--- src/rtl/dbg_cmd_decoder_pkg.sv ---
// Shared opcode/MCU-op encodings, reply constants and frame-shape helpers
// for the debugger command decoder.
package dbg_pkg;

    typedef enum logic [7:0] {
        OP_PING   = 8'h00,
        OP_PAUSE  = 8'h01,
        OP_RESUME = 8'h02,
        OP_STATUS = 8'h03,
        OP_MEM_RD = 8'h04,
        OP_MEM_WR = 8'h05,
        OP_REG_RD = 8'h06,
        OP_REG_WR = 8'h07
    } opcode_t;

    typedef enum logic [2:0] {
        MCU_NOP    = 3'd0,
        MCU_PAUSE  = 3'd1,
        MCU_RESUME = 3'd2,
        MCU_STATUS = 3'd3,
        MCU_MEM_RD = 3'd4,
        MCU_MEM_WR = 3'd5,
        MCU_REG_RD = 3'd6,
        MCU_REG_WR = 3'd7
    } mcu_op_t;

    localparam logic [31:0] ERR_OPCODE = 32'hFFFF_FFFF;
    localparam logic [31:0] ERR_ACK    = 32'hFFFF_FFFE;
    localparam logic [31:0] PING_REPLY = 32'h0000_0001;

    function automatic logic [1:0] arg_count(input logic [7:0] op);
        case (op)
            OP_MEM_RD, OP_REG_RD: return 2'd1;
            OP_MEM_WR, OP_REG_WR: return 2'd2;
            default:              return 2'd0;
        endcase
    endfunction

    // Opcodes that turn into a transaction on the MCU debug port
    function automatic logic is_mcu_op(input logic [7:0] op);
        return (op != OP_PING) && (op <= OP_REG_WR);
    endfunction

    function automatic logic returns_rdata(input logic [7:0] op);
        return (op == OP_STATUS) || (op == OP_MEM_RD) || (op == OP_REG_RD);
    endfunction

endpackage

--- src/rtl/dbg_cmd_decoder_if.sv ---
// UART word and MCU debug-port signals of the command decoder; master is the
// decoder side, slave is the surrounding UART/MCU side.
interface dbg_cmd_decoder_if;
    import dbg_pkg::*;

    logic        rx_ready;
    logic [31:0] rx_word;
    logic        tx_start;
    logic [31:0] tx_word;
    logic        tx_busy;
    logic        mcu_req;
    mcu_op_t     mcu_op;
    logic [31:0] mcu_addr;
    logic [31:0] mcu_wdata;
    logic        mcu_ack;
    logic [31:0] mcu_rdata;
    logic        busy;

    modport master (
        input  rx_ready, rx_word, tx_busy, mcu_ack, mcu_rdata,
        output tx_start, tx_word, mcu_req, mcu_op, mcu_addr, mcu_wdata, busy
    );

    modport slave (
        output rx_ready, rx_word, tx_busy, mcu_ack, mcu_rdata,
        input  tx_start, tx_word, mcu_req, mcu_op, mcu_addr, mcu_wdata, busy
    );

endinterface

--- src/rtl/dbg_cmd_decoder.sv ---
// Assembles UART words into debugger command frames, issues one MCU debug
// transaction per frame and returns exactly one reply word.
module dbg_cmd_decoder
    import dbg_pkg::*;
#(
    parameter int CLK_RATE         = 50,
    parameter int IW_TIMEOUT       = 200,
    parameter int ACK_TIMEOUT_CLKS = 1024
) (
    input logic              clk,
    input logic              rst,
    dbg_cmd_decoder_if.master bus
);

    localparam int TIMEOUT_CLKS = CLK_RATE * IW_TIMEOUT * 1000;
    localparam int IW_W         = $clog2(TIMEOUT_CLKS + 1);
    localparam int ACK_W        = $clog2(ACK_TIMEOUT_CLKS + 1);

    typedef enum logic [2:0] {
        S_IDLE,
        S_GET_ADDR,
        S_GET_DATA,
        S_ISSUE,
        S_WAIT_ACK,
        S_REPLY
    } state_t;

    state_t      state, state_n;
    logic [7:0]  op_q;
    logic [31:0] reply_q;
    logic [IW_W-1:0]  iw_cnt;
    logic [ACK_W-1:0] ack_cnt;
    logic        iw_expired, ack_expired;

    // Both limits fire on the last counted cycle so the counters never wrap
    assign iw_expired  = (iw_cnt  == IW_W'(TIMEOUT_CLKS - 1));
    assign ack_expired = (ack_cnt == ACK_W'(ACK_TIMEOUT_CLKS - 1));
    assign bus.busy    = (state != S_IDLE);

    always_ff @(posedge clk or posedge rst) begin
        if (rst) state <= S_IDLE;
        else     state <= state_n;
    end

    always_comb begin
        state_n = state;
        case (state)
            S_IDLE: begin
                if (bus.rx_ready) begin
                    if (!is_mcu_op(bus.rx_word[7:0]))
                        state_n = S_REPLY;
                    else if (arg_count(bus.rx_word[7:0]) == 2'd0)
                        state_n = S_ISSUE;
                    else
                        state_n = S_GET_ADDR;
                end
            end
            S_GET_ADDR: begin
                if (bus.rx_ready)
                    state_n = (arg_count(op_q) == 2'd2) ? S_GET_DATA : S_ISSUE;
                else if (iw_expired)
                    state_n = S_IDLE;
            end
            S_GET_DATA: begin
                if (bus.rx_ready)  state_n = S_ISSUE;
                else if (iw_expired) state_n = S_IDLE;
            end
            S_ISSUE:    state_n = S_WAIT_ACK;
            S_WAIT_ACK: if (bus.mcu_ack || ack_expired) state_n = S_REPLY;
            S_REPLY:    if (!bus.tx_busy) state_n = S_IDLE;
            default:    state_n = S_IDLE;
        endcase
    end

    always_ff @(posedge clk or posedge rst) begin
        if (rst) begin
            op_q          <= 8'h00;
            reply_q       <= 32'h0;
            iw_cnt        <= '0;
            ack_cnt       <= '0;
            bus.tx_start  <= 1'b0;
            bus.tx_word   <= 32'h0;
            bus.mcu_req   <= 1'b0;
            bus.mcu_op    <= MCU_NOP;
            bus.mcu_addr  <= 32'h0;
            bus.mcu_wdata <= 32'h0;
        end else begin
            bus.tx_start <= 1'b0;
            case (state)
                S_IDLE: begin
                    if (bus.rx_ready) begin
                        op_q    <= bus.rx_word[7:0];
                        reply_q <= (bus.rx_word[7:0] == OP_PING) ? PING_REPLY : ERR_OPCODE;
                    end
                end
                S_GET_ADDR: begin
                    if (bus.rx_ready) bus.mcu_addr <= bus.rx_word;
                    iw_cnt <= (bus.rx_ready || iw_expired) ? '0 : iw_cnt + 1'b1;
                end
                S_GET_DATA: begin
                    if (bus.rx_ready) bus.mcu_wdata <= bus.rx_word;
                    iw_cnt <= (bus.rx_ready || iw_expired) ? '0 : iw_cnt + 1'b1;
                end
                S_ISSUE: begin
                    bus.mcu_req <= 1'b1;
                    bus.mcu_op  <= mcu_op_t'(op_q[2:0]);
                end
                S_WAIT_ACK: begin
                    // An ack landing on the limit cycle still counts as a response
                    if (bus.mcu_ack) begin
                        bus.mcu_req <= 1'b0;
                        reply_q     <= returns_rdata(op_q) ? bus.mcu_rdata : 32'h0;
                        ack_cnt     <= '0;
                    end else if (ack_expired) begin
                        bus.mcu_req <= 1'b0;
                        reply_q     <= ERR_ACK;
                        ack_cnt     <= '0;
                    end else begin
                        ack_cnt <= ack_cnt + 1'b1;
                    end
                end
                S_REPLY: begin
                    if (!bus.tx_busy) begin
                        bus.tx_start <= 1'b1;
                        bus.tx_word  <= reply_q;
                    end
                end
                default: ;
            endcase
        end
    end

endmodule

--- src/flat_wrapper.sv ---
// flat-port wrapper written by rule: the top's interface ports become plain ports
module dbg_cmd_decoder_flat import dbg_pkg::*;
#(
    parameter int CLK_RATE         = 50,
    parameter int IW_TIMEOUT       = 200,
    parameter int ACK_TIMEOUT_CLKS = 1024
)
  (clk, rst, bus_rx_ready, bus_rx_word, bus_tx_busy, bus_mcu_ack, bus_mcu_rdata, bus_tx_start, bus_tx_word, bus_mcu_req, bus_mcu_op, bus_mcu_addr, bus_mcu_wdata, bus_busy);
  dbg_cmd_decoder_if bus_i ();
  input logic clk;
  input logic rst;
  input wire logic [$bits(bus_i.rx_ready)-1:0] bus_rx_ready;
  input wire logic [$bits(bus_i.rx_word)-1:0] bus_rx_word;
  input wire logic [$bits(bus_i.tx_busy)-1:0] bus_tx_busy;
  input wire logic [$bits(bus_i.mcu_ack)-1:0] bus_mcu_ack;
  input wire logic [$bits(bus_i.mcu_rdata)-1:0] bus_mcu_rdata;
  output wire logic [$bits(bus_i.tx_start)-1:0] bus_tx_start;
  output wire logic [$bits(bus_i.tx_word)-1:0] bus_tx_word;
  output wire logic [$bits(bus_i.mcu_req)-1:0] bus_mcu_req;
  output wire logic [$bits(bus_i.mcu_op)-1:0] bus_mcu_op;
  output wire logic [$bits(bus_i.mcu_addr)-1:0] bus_mcu_addr;
  output wire logic [$bits(bus_i.mcu_wdata)-1:0] bus_mcu_wdata;
  output wire logic [$bits(bus_i.busy)-1:0] bus_busy;
  assign bus_i.rx_ready = bus_rx_ready;
  assign bus_i.rx_word = bus_rx_word;
  assign bus_i.tx_busy = bus_tx_busy;
  assign bus_i.mcu_ack = bus_mcu_ack;
  assign bus_i.mcu_rdata = bus_mcu_rdata;
  assign bus_tx_start = bus_i.tx_start;
  assign bus_tx_word = bus_i.tx_word;
  assign bus_mcu_req = bus_i.mcu_req;
  assign bus_mcu_op = bus_i.mcu_op;
  assign bus_mcu_addr = bus_i.mcu_addr;
  assign bus_mcu_wdata = bus_i.mcu_wdata;
  assign bus_busy = bus_i.busy;
  dbg_cmd_decoder #(.CLK_RATE(CLK_RATE), .IW_TIMEOUT(IW_TIMEOUT), .ACK_TIMEOUT_CLKS(ACK_TIMEOUT_CLKS)) u_core (.clk(clk), .rst(rst), .bus(bus_i));
endmodule
--- config.mk ---
export PLATFORM = asap7
export DESIGN_NAME = dbg_cmd_decoder_flat
export DESIGN_NICKNAME = d
export VERILOG_FILES = /design/src/rtl/dbg_cmd_decoder_pkg.sv /design/src/rtl/dbg_cmd_decoder_if.sv /design/src/rtl/dbg_cmd_decoder.sv /design/src/flat_wrapper.sv
export SDC_FILE = /design/constraint.sdc
export NUM_CORES = 1
export LEC_CHECK = 0
export ABC_CLOCK_PERIOD_IN_PS = 380
export CORE_ASPECT_RATIO = 0.8
export CORE_MARGIN = 3
export CORE_UTILIZATION = 57
export CORNER = BC
export DETAILED_ROUTE_END_ITERATION = 12
export DONT_BUFFER_PORTS = 1
export HOLD_SLACK_MARGIN = 12.0
export PLACE_DENSITY = 0.78
export SYNTH_ARGS = -nofsm -noshare
export SYNTH_HDL_FRONTEND = slang
export SYNTH_SLANG_ARGS = --single-unit
--- constraint.sdc ---
# times in ps, capacitances in fF
create_clock -name clk -period 380 [get_ports clk]
set_input_delay 57 -clock clk [delete_from_list [all_inputs] [get_ports clk]]
set_output_delay 57 -clock clk [all_outputs]
set_load 2 [all_outputs]
==> out/metrics.csv, run 1 <==
metric,value,unit
min_path_type,in2reg,
timing.max_slew.rel_slack,45.4,%
core_area,208,sq um
crit-reg2reg-capture,u_core.reply_q[28],
cell_internal_pwr,1.97,mW
power.leakage,71.5,nW
cts_inserted_buffers,17,
die_span_in_y,19.2,microns
worstPathBufferInverterCount,0,
dp_hpwl,1.96,mm
floorplan.initialDensity,59.3,%
layout-drive-gt1-share,31.7,%
cts_max_path_buffers,2,
netlist_area,124,sq um
critical_path_arrival,358,ps
maximum_number_of_pins_on_one_net_before_global_route_repair,66,
m3RoutedLength,1.36,mm
timing.critical_path.depth,5,
synth_cells,825,
final_period_minus_worst_setup_slack,309,ps
vias_per_cell,6.95,
timing.setup.critical_path_class,reg2reg,
crit_end,u_core.reply_q[28],
finClkSkew,5.36,ps
crit_path_top_delay_cell,DFFASRHQNx1_ASAP7_75t_R,
insertedDiodeCount,0,
syn-mean-instance-area,0.150,sq um
final_min_period_over_clock_period,81.3,%
power.sequential.fraction,42.3,%
start_kind,flop,
drtIter0Drc,264,
highest_cell_delay_on_the_worst_timing_path,69,ps
remaining_drc_errors,0,
grt_pass1_wl,4.25,mm
hold_viol_final,0,
fin_tns_setup,0,ps
num_vias,8483,
net-switching-power,1.16,mW
cts-htree-levels,4,
number_of_nets_in_the_layout,1183,
cp-end-kind,flop,
number_of_iterations_in_the_first_detailed_routing_pass,4,
startpoint_of_the_lowest_slack_register_to_register_path,u_core.state[1],
top_signal_layer_used,M5,
combPwrFrac,38.3,%
cts_tree,done,
max_ir_drop_vdd,11900,uV
rsz0062_at_grt,no,
worst_skew_pair.late_latency,65,ps
dieWidth,22.5,microns
critical_path.max_fanout,34,
postSynth.asyncResetShare,100,%
ff2ff_path_depth,5,
ys_dominant_reg_cell,DFFASRHQNx1_ASAP7_75t_R,
crit_required,429,ps
wire_length_on_m2,869,microns
synth_warnings,1,
placement.io_buffers,0,
numClockSinks,179,
final_slew_viol_count,0,
pwr-share-clk,19.4,%
yosys.cell_types.count,34,
finalPower,3.14,mW
ios,171,
r2r_slack,71,ps
placementRows,47,
sequential_area_share_after_synthesis,54.9,%
pwr_density_cell,21200,mW/mm^2
critPathLaunch,u_core.state[1],
avgRoutedWirePerCell,2.29,microns
syn2layout_area_growth,19.6,%
clockRootBuffer,BUFx4_ASAP7_75t_R,
first_global_vias,7778,
global_route.overflow_total,0,
drt_wl_total,2.79,mm
route.antenna.remaining_nets,0,
grt_util_all_layers,7.76,%
max_freq,3240,MHz
placer_congestion_estimate,0.535,
cell_family_with_the_largest_share_of_critical_path_delay,simple AND/OR/NAND/NOR gates,
wl_m4,381,microns
postSynthRegisterBits,179,
power.switching_fraction,37.0,%
timing_worst_slew_pin_value,175,ps
crit_chain,NAND2x1 > OR2x2 > AO21x2 > NAND2x2 > OA21x2,
path_clk_slew,14,ps
cap_viol_max_count,0,
outcome,finished clean,
floorplan_die_area,431,sq um
setup_viol,0,
fill_cells,938,
post_cts_resized,0,
-- stage by stage --
step	cells	util [%]	hold WS (ps)	cell area (sq um)	setup slack, ps
after global routing	1221	70.9	12.0	148	63.5
after CTS	1220	70.9	12.3	148	87.8
after floorplan	1003	-	41.6	131	155
after detailed placement	1057	63.1	43.7	131	90.1
after global placement	1057	63.1	44.2	131	94.0
final	1221	70.9	14.2	148	70.9
-- flip-flops by register name, summed over array words and instances, names as in the netlist --
| signal | cells |
|---|---|
| u_core.ack_cnt | 11 |
| u_core.bus.mcu_addr | 32 |
| u_core.bus.mcu_op | 3 |
| u_core.bus.mcu_req | 1 |
| u_core.bus.mcu_wdata | 32 |
| u_core.bus.tx_start | 1 |
| u_core.bus.tx_word | 32 |
| u_core.iw_cnt | 24 |
| u_core.op_q | 8 |
| u_core.reply_q | 32 |
| u_core.state | 3 |
-- power groups by stage --
stage	combinational (mW)	sequential, mW	clock [mW]
2_1_floorplan	1.05	1.30	0
3_3_place_gp	1.08	1.34	0
3_5_place_dp	1.10	1.34	0
4_1_cts	1.21	1.32	0.611
5_1_grt	1.27	1.34	0.630
6_report	1.20	1.33	0.608
-- worst min-delay path by stage --
stage | from | to | cells after the start
final | bus_rx_ready | u_core.state[2] | 2
after global routing | bus_mcu_ack | u_core.ack_cnt[0] | 3
after global placement | u_core.ack_cnt[10] | u_core.ack_cnt[10] | 2
after detailed placement | u_core.ack_cnt[10] | u_core.ack_cnt[10] | 2
after CTS | bus_rx_word[1] | u_core.bus.mcu_wdata[1] | 2
after floorplan | u_core.ack_cnt[10] | u_core.ack_cnt[10] | 2
-- synthesized netlist by cell type, types with 2 or more instances --
master                   instances  area, sq um
OA211x2_ASAP7_75t_R              2        0.233
OAI21x1_ASAP7_75t_R             13         1.52
NAND2x1_ASAP7_75t_R            123         10.8
XOR2x2_ASAP7_75t_R               8         1.28
AND3x1_ASAP7_75t_R              24         2.10
OR2x2_ASAP7_75t_R                9        0.787
AO21x1_ASAP7_75t_R               8        0.700
DFFASRHQNx1_ASAP7_75t_R        179         67.9
AO221x1_ASAP7_75t_R             32         4.67
BUFx2_ASAP7_75t_R               32         2.33
AOI21x1_ASAP7_75t_R              3        0.350
AND2x2_ASAP7_75t_R              11        0.962
NOR2x1_ASAP7_75t_R               4        0.350
OA21x2_ASAP7_75t_R             144         14.7
OR4x1_ASAP7_75t_R               18         1.84
INVx1_ASAP7_75t_R              153         6.69
OR3x1_ASAP7_75t_R               20         1.75
BUFx3_ASAP7_75t_R               15         1.31
XNOR2x2_ASAP7_75t_R              2        0.321
XNOR2x1_ASAP7_75t_R              2        0.350
AND4x1_ASAP7_75t_R               5        0.510
OR5x1_ASAP7_75t_R                6        0.700
-- what timing repair did --
item / CTS / global route
setup buffers: 0 / 0
hold endpoints to repair: 133 / 1
hold buffers: 131 / 1
-- final cells by class --
type,instances,area (sq um),area share (%)
Inverter,153,6.72,4.55
Tie cell,179,7.83,5.30
Clock inverter,13,3.16,2.14
Timing Repair Buffer,141,10.7,7.24
Sequential cell,179,67.9,45.9
Multi-Input combinational cell,443,45.1,30.5
Tap cell,94,2.74,1.85
Clock buffer,19,3.62,2.45
-- cells by family (layout without fill, tap and decap cells) --
group | Yosys count | after routing | share of synthesized area, %
buffers and inverters | 202 | 326 | 8.58
AND/OR/NAND/NOR | 225 | 225 | 16.5
flip-flops | 179 | 179 | 54.9
other | 1 | 179 | 0.0354
AO/OA/AOI/OAI | 206 | 206 | 18.4
XOR/XNOR | 12 | 12 | 1.58
-- layer usage --
| metal | vias to the layer above | global-route usage (%) |
|---|---|---|
| M1 | 3066 | - |
| M2 | 4663 | 15.5 |
| M3 | 617 | 15.7 |
| M4 | 137 | 3.76 |
| M5 | 0 | 3.04 |
| M6 | 0 | 0 |
| M7 | - | 0 |
-- cell usage in the layout, fill, tap and decap left out, types with 3 or more instances in the layout --
cell,count
DFFASRHQNx1_ASAP7_75t_R,179
TIEHIx1_ASAP7_75t_R,179
INVx1_ASAP7_75t_R,152
OA21x2_ASAP7_75t_R,144
BUFx2_ASAP7_75t_R,133
NAND2x1_ASAP7_75t_R,123
AO221x1_ASAP7_75t_R,32
AND3x1_ASAP7_75t_R,24
OR3x1_ASAP7_75t_R,20
OR4x1_ASAP7_75t_R,16
BUFx10_ASAP7_75t_R,16
OAI21x1_ASAP7_75t_R,13
AND2x2_ASAP7_75t_R,11
OR2x2_ASAP7_75t_R,9
AO21x1_ASAP7_75t_R,8
XOR2x2_ASAP7_75t_R,8
OR5x1_ASAP7_75t_R,6
BUFx6f_ASAP7_75t_R,5
NOR2x1_ASAP7_75t_R,4
AND4x1_ASAP7_75t_R,4
INVx4_ASAP7_75t_R,4
CKINVDCx6p67_ASAP7_75t_R,4
BUFx3_ASAP7_75t_R,4
AOI21x1_ASAP7_75t_R,3
Note: power is estimated with default switching activity, not from simulation.
==> inputs of run 2 (changes only) <==
--- a/config.mk
+++ b/config.mk
@@ -5,15 +5,15 @@
 export SDC_FILE = /design/constraint.sdc
 export NUM_CORES = 1
 export LEC_CHECK = 0
-export ABC_CLOCK_PERIOD_IN_PS = 380
+export ABC_CLOCK_PERIOD_IN_PS = 320
 export CORE_ASPECT_RATIO = 0.8
 export CORE_MARGIN = 3
-export CORE_UTILIZATION = 57
+export CORE_UTILIZATION = 62
 export CORNER = BC
 export DETAILED_ROUTE_END_ITERATION = 12
 export DONT_BUFFER_PORTS = 1
 export HOLD_SLACK_MARGIN = 12.0
-export PLACE_DENSITY = 0.78
+export PLACE_DENSITY = 0.8
 export SYNTH_ARGS = -nofsm -noshare
 export SYNTH_HDL_FRONTEND = slang
 export SYNTH_SLANG_ARGS = --single-unit
==> constraint.sdc (replaced) <==
# times in ps, capacitances in fF
create_clock -name clk -period 320 [get_ports clk]
set_input_delay 48 -clock clk [delete_from_list [all_inputs] [get_ports clk]]
set_output_delay 48 -clock clk [all_outputs]
set_load 2 [all_outputs]
==> out/metrics.csv, run 2 (synthesis results as in run 1) <==
metric,value,unit
fill_cells,811,
drtIter0Drc,345,
finalNonFillerCells,1279,
global_route.overflow_total,0,
grt_pass1_wl,4.45,mm
floorplan_die_area,406,sq um
cts_max_path_buffers,2,
numPlacedInstances,1056,
maximum_number_of_pins_on_one_net_before_global_route_repair,68,
remaining_drc_errors,0,
core_area,191,sq um
layout.cells.most_common_list,"BUFx2_ASAP7_75t_R, DFFASRHQNx1_ASAP7_75t_R, TIEHIx1_ASAP7_75t_R",
cts_tree,done,
critical_path.max_fanout,33,
final_slew_viol_count,0,
hold_viol_final,0,
path_clk_slew,13,ps
finalPower,3.76,mW
cp-end-kind,flop,
cts_inserted_buffers,17,
post_cts_resized,0,
power.leakage,76.4,nW
clockRootBuffer,BUFx4_ASAP7_75t_R,
timing.max_slew.rel_slack,59.6,%
timing.setup.critical_path_class,reg2reg,
max_ir_drop_vdd,11100,uV
wl_m4,439,microns
drt_wl_total,2.92,mm
critPathLaunch,u_core.state[0],
number_of_iterations_in_the_first_detailed_routing_pass,5,
hold_buffers,190,
pwr_density_cell,24800,mW/mm^2
max_freq,3630,MHz
final_core_util,79.4,%
numClockSinks,179,
rsz0062_at_grt,no,
timing_worst_slew_pin_value,129,ps
finClkSkew,4.95,ps
m3RoutedLength,1.41,mm
insertedDiodeCount,0,
crit_required,366,ps
outcome,finished clean,
cts.repair_timing.setup_buffer_count,0,
route.antenna.remaining_nets,0,
setup_viol,0,
most_frequent_standard_cell_in_the_layout_excluding_fill_and_tap_cells,BUFx2_ASAP7_75t_R,
dp_hpwl,1.93,mm
num_vias,8907,
final_min_period_over_clock_period,86.1,%
final_period_minus_worst_setup_slack,276,ps
floorplan.initialDensity,64.7,%
placement.io_buffers,0,
first_global_vias,8074,
grt_util_all_layers,8.54,%
placer_congestion_estimate,0.560,
vias_per_cell,6.96,
placementRows,45,
layout-drive-gt1-share,35.2,%
start_kind,flop,
startpoint_of_the_lowest_slack_register_to_register_path,u_core.state[0],
number_of_nets_in_the_layout,1246,
avgRoutedWirePerCell,2.29,microns
fin_tns_setup,0,ps
cap_viol_max_count,0,
wire_length_on_m2,887,microns
ios,171,
dieWidth,21.8,microns
die_span_in_y,18.6,microns
min_path_type,in2async,
syn2layout_area_growth,22.6,%
cts-htree-levels,4,
critical_path_arrival,322,ps
worst_skew_pair.late_latency,63,ps
run 2: changes by cell type in the layout (fill, tap and decap cells not counted), sizes merged:
cell,previous run,this run
CKINVDC,8,4
BUF,160,224
INV,158,160
run 2: path summary, 6_finish.rpt:
path	end	cells after the start	slack (ps)
min in group clk	u_core.reply_q[10]	3	14
worst max-delay path	u_core.reply_q[29]	7	44
worst min register to register	u_core.bus.tx_word[6]	2	44
worst min-delay path	u_core.bus.mcu_req	3	11
max in group asynchronous	u_core.iw_cnt[20]	3	254
worst max register to register	u_core.reply_q[29]	7	44
run 2: area by class of cell:
cell class | instances | area [sq um] | area share, %
well taps | 90 | 2.62 | 1.73
clock buffers | 20 | 4.01 | 2.65
multi-input cells | 443 | 45.1 | 29.8
inverters | 153 | 6.72 | 4.43
clock inverters | 11 | 1.94 | 1.28
tie cells | 179 | 7.83 | 5.17
flip-flops and latches | 179 | 67.9 | 44.8
repair buffers | 204 | 15.5 | 10.2
run 2: where the power goes:
part	leakage (nW)	total (mW)	switching [mW]	internal (mW)
combinational	50.0	1.46	0.770	0.693
sequential	21.7	1.58	0.257	1.32
clock	4.68	0.716	0.339	0.377
run 2: critical path: stages (launching register included):
cell and delay, ps:
DFFASRHQNx1_ASAP7_75t_R 70, NAND2x1_ASAP7_75t_R 36, OR2x2_ASAP7_75t_R 32, AO21x2_ASAP7_75t_R 20, BUFx3_ASAP7_75t_R 30, AO221x1_ASAP7_75t_R 33
BUFx2_ASAP7_75t_R 14, OA21x2_ASAP7_75t_R 15
run 2: per-layer routing:
metal	vias up	share of wire (%)	track usage [%]
M7	-	0	0
M6	0	0	0
M5	0	6.5	3.42
M4	152	15	4.00
M3	787	48	16.7
M2	4776	30	17.8
M1	3192	-	-
run 2: through the flow:
| step | area (sq um) | hold WS, ps | worst slack, ps |
|---|---|---|---|
| finish | 152 | 11.3 | 44.3 |
| floorplan | 131 | 41.6 | 95.2 |
| global placement | 132 | 43.8 | 71.6 |
| CTS | 151 | 12.2 | 52.7 |
| detailed placement | 132 | 44.5 | 68.4 |
| global route | 152 | 12.3 | 36.7 |
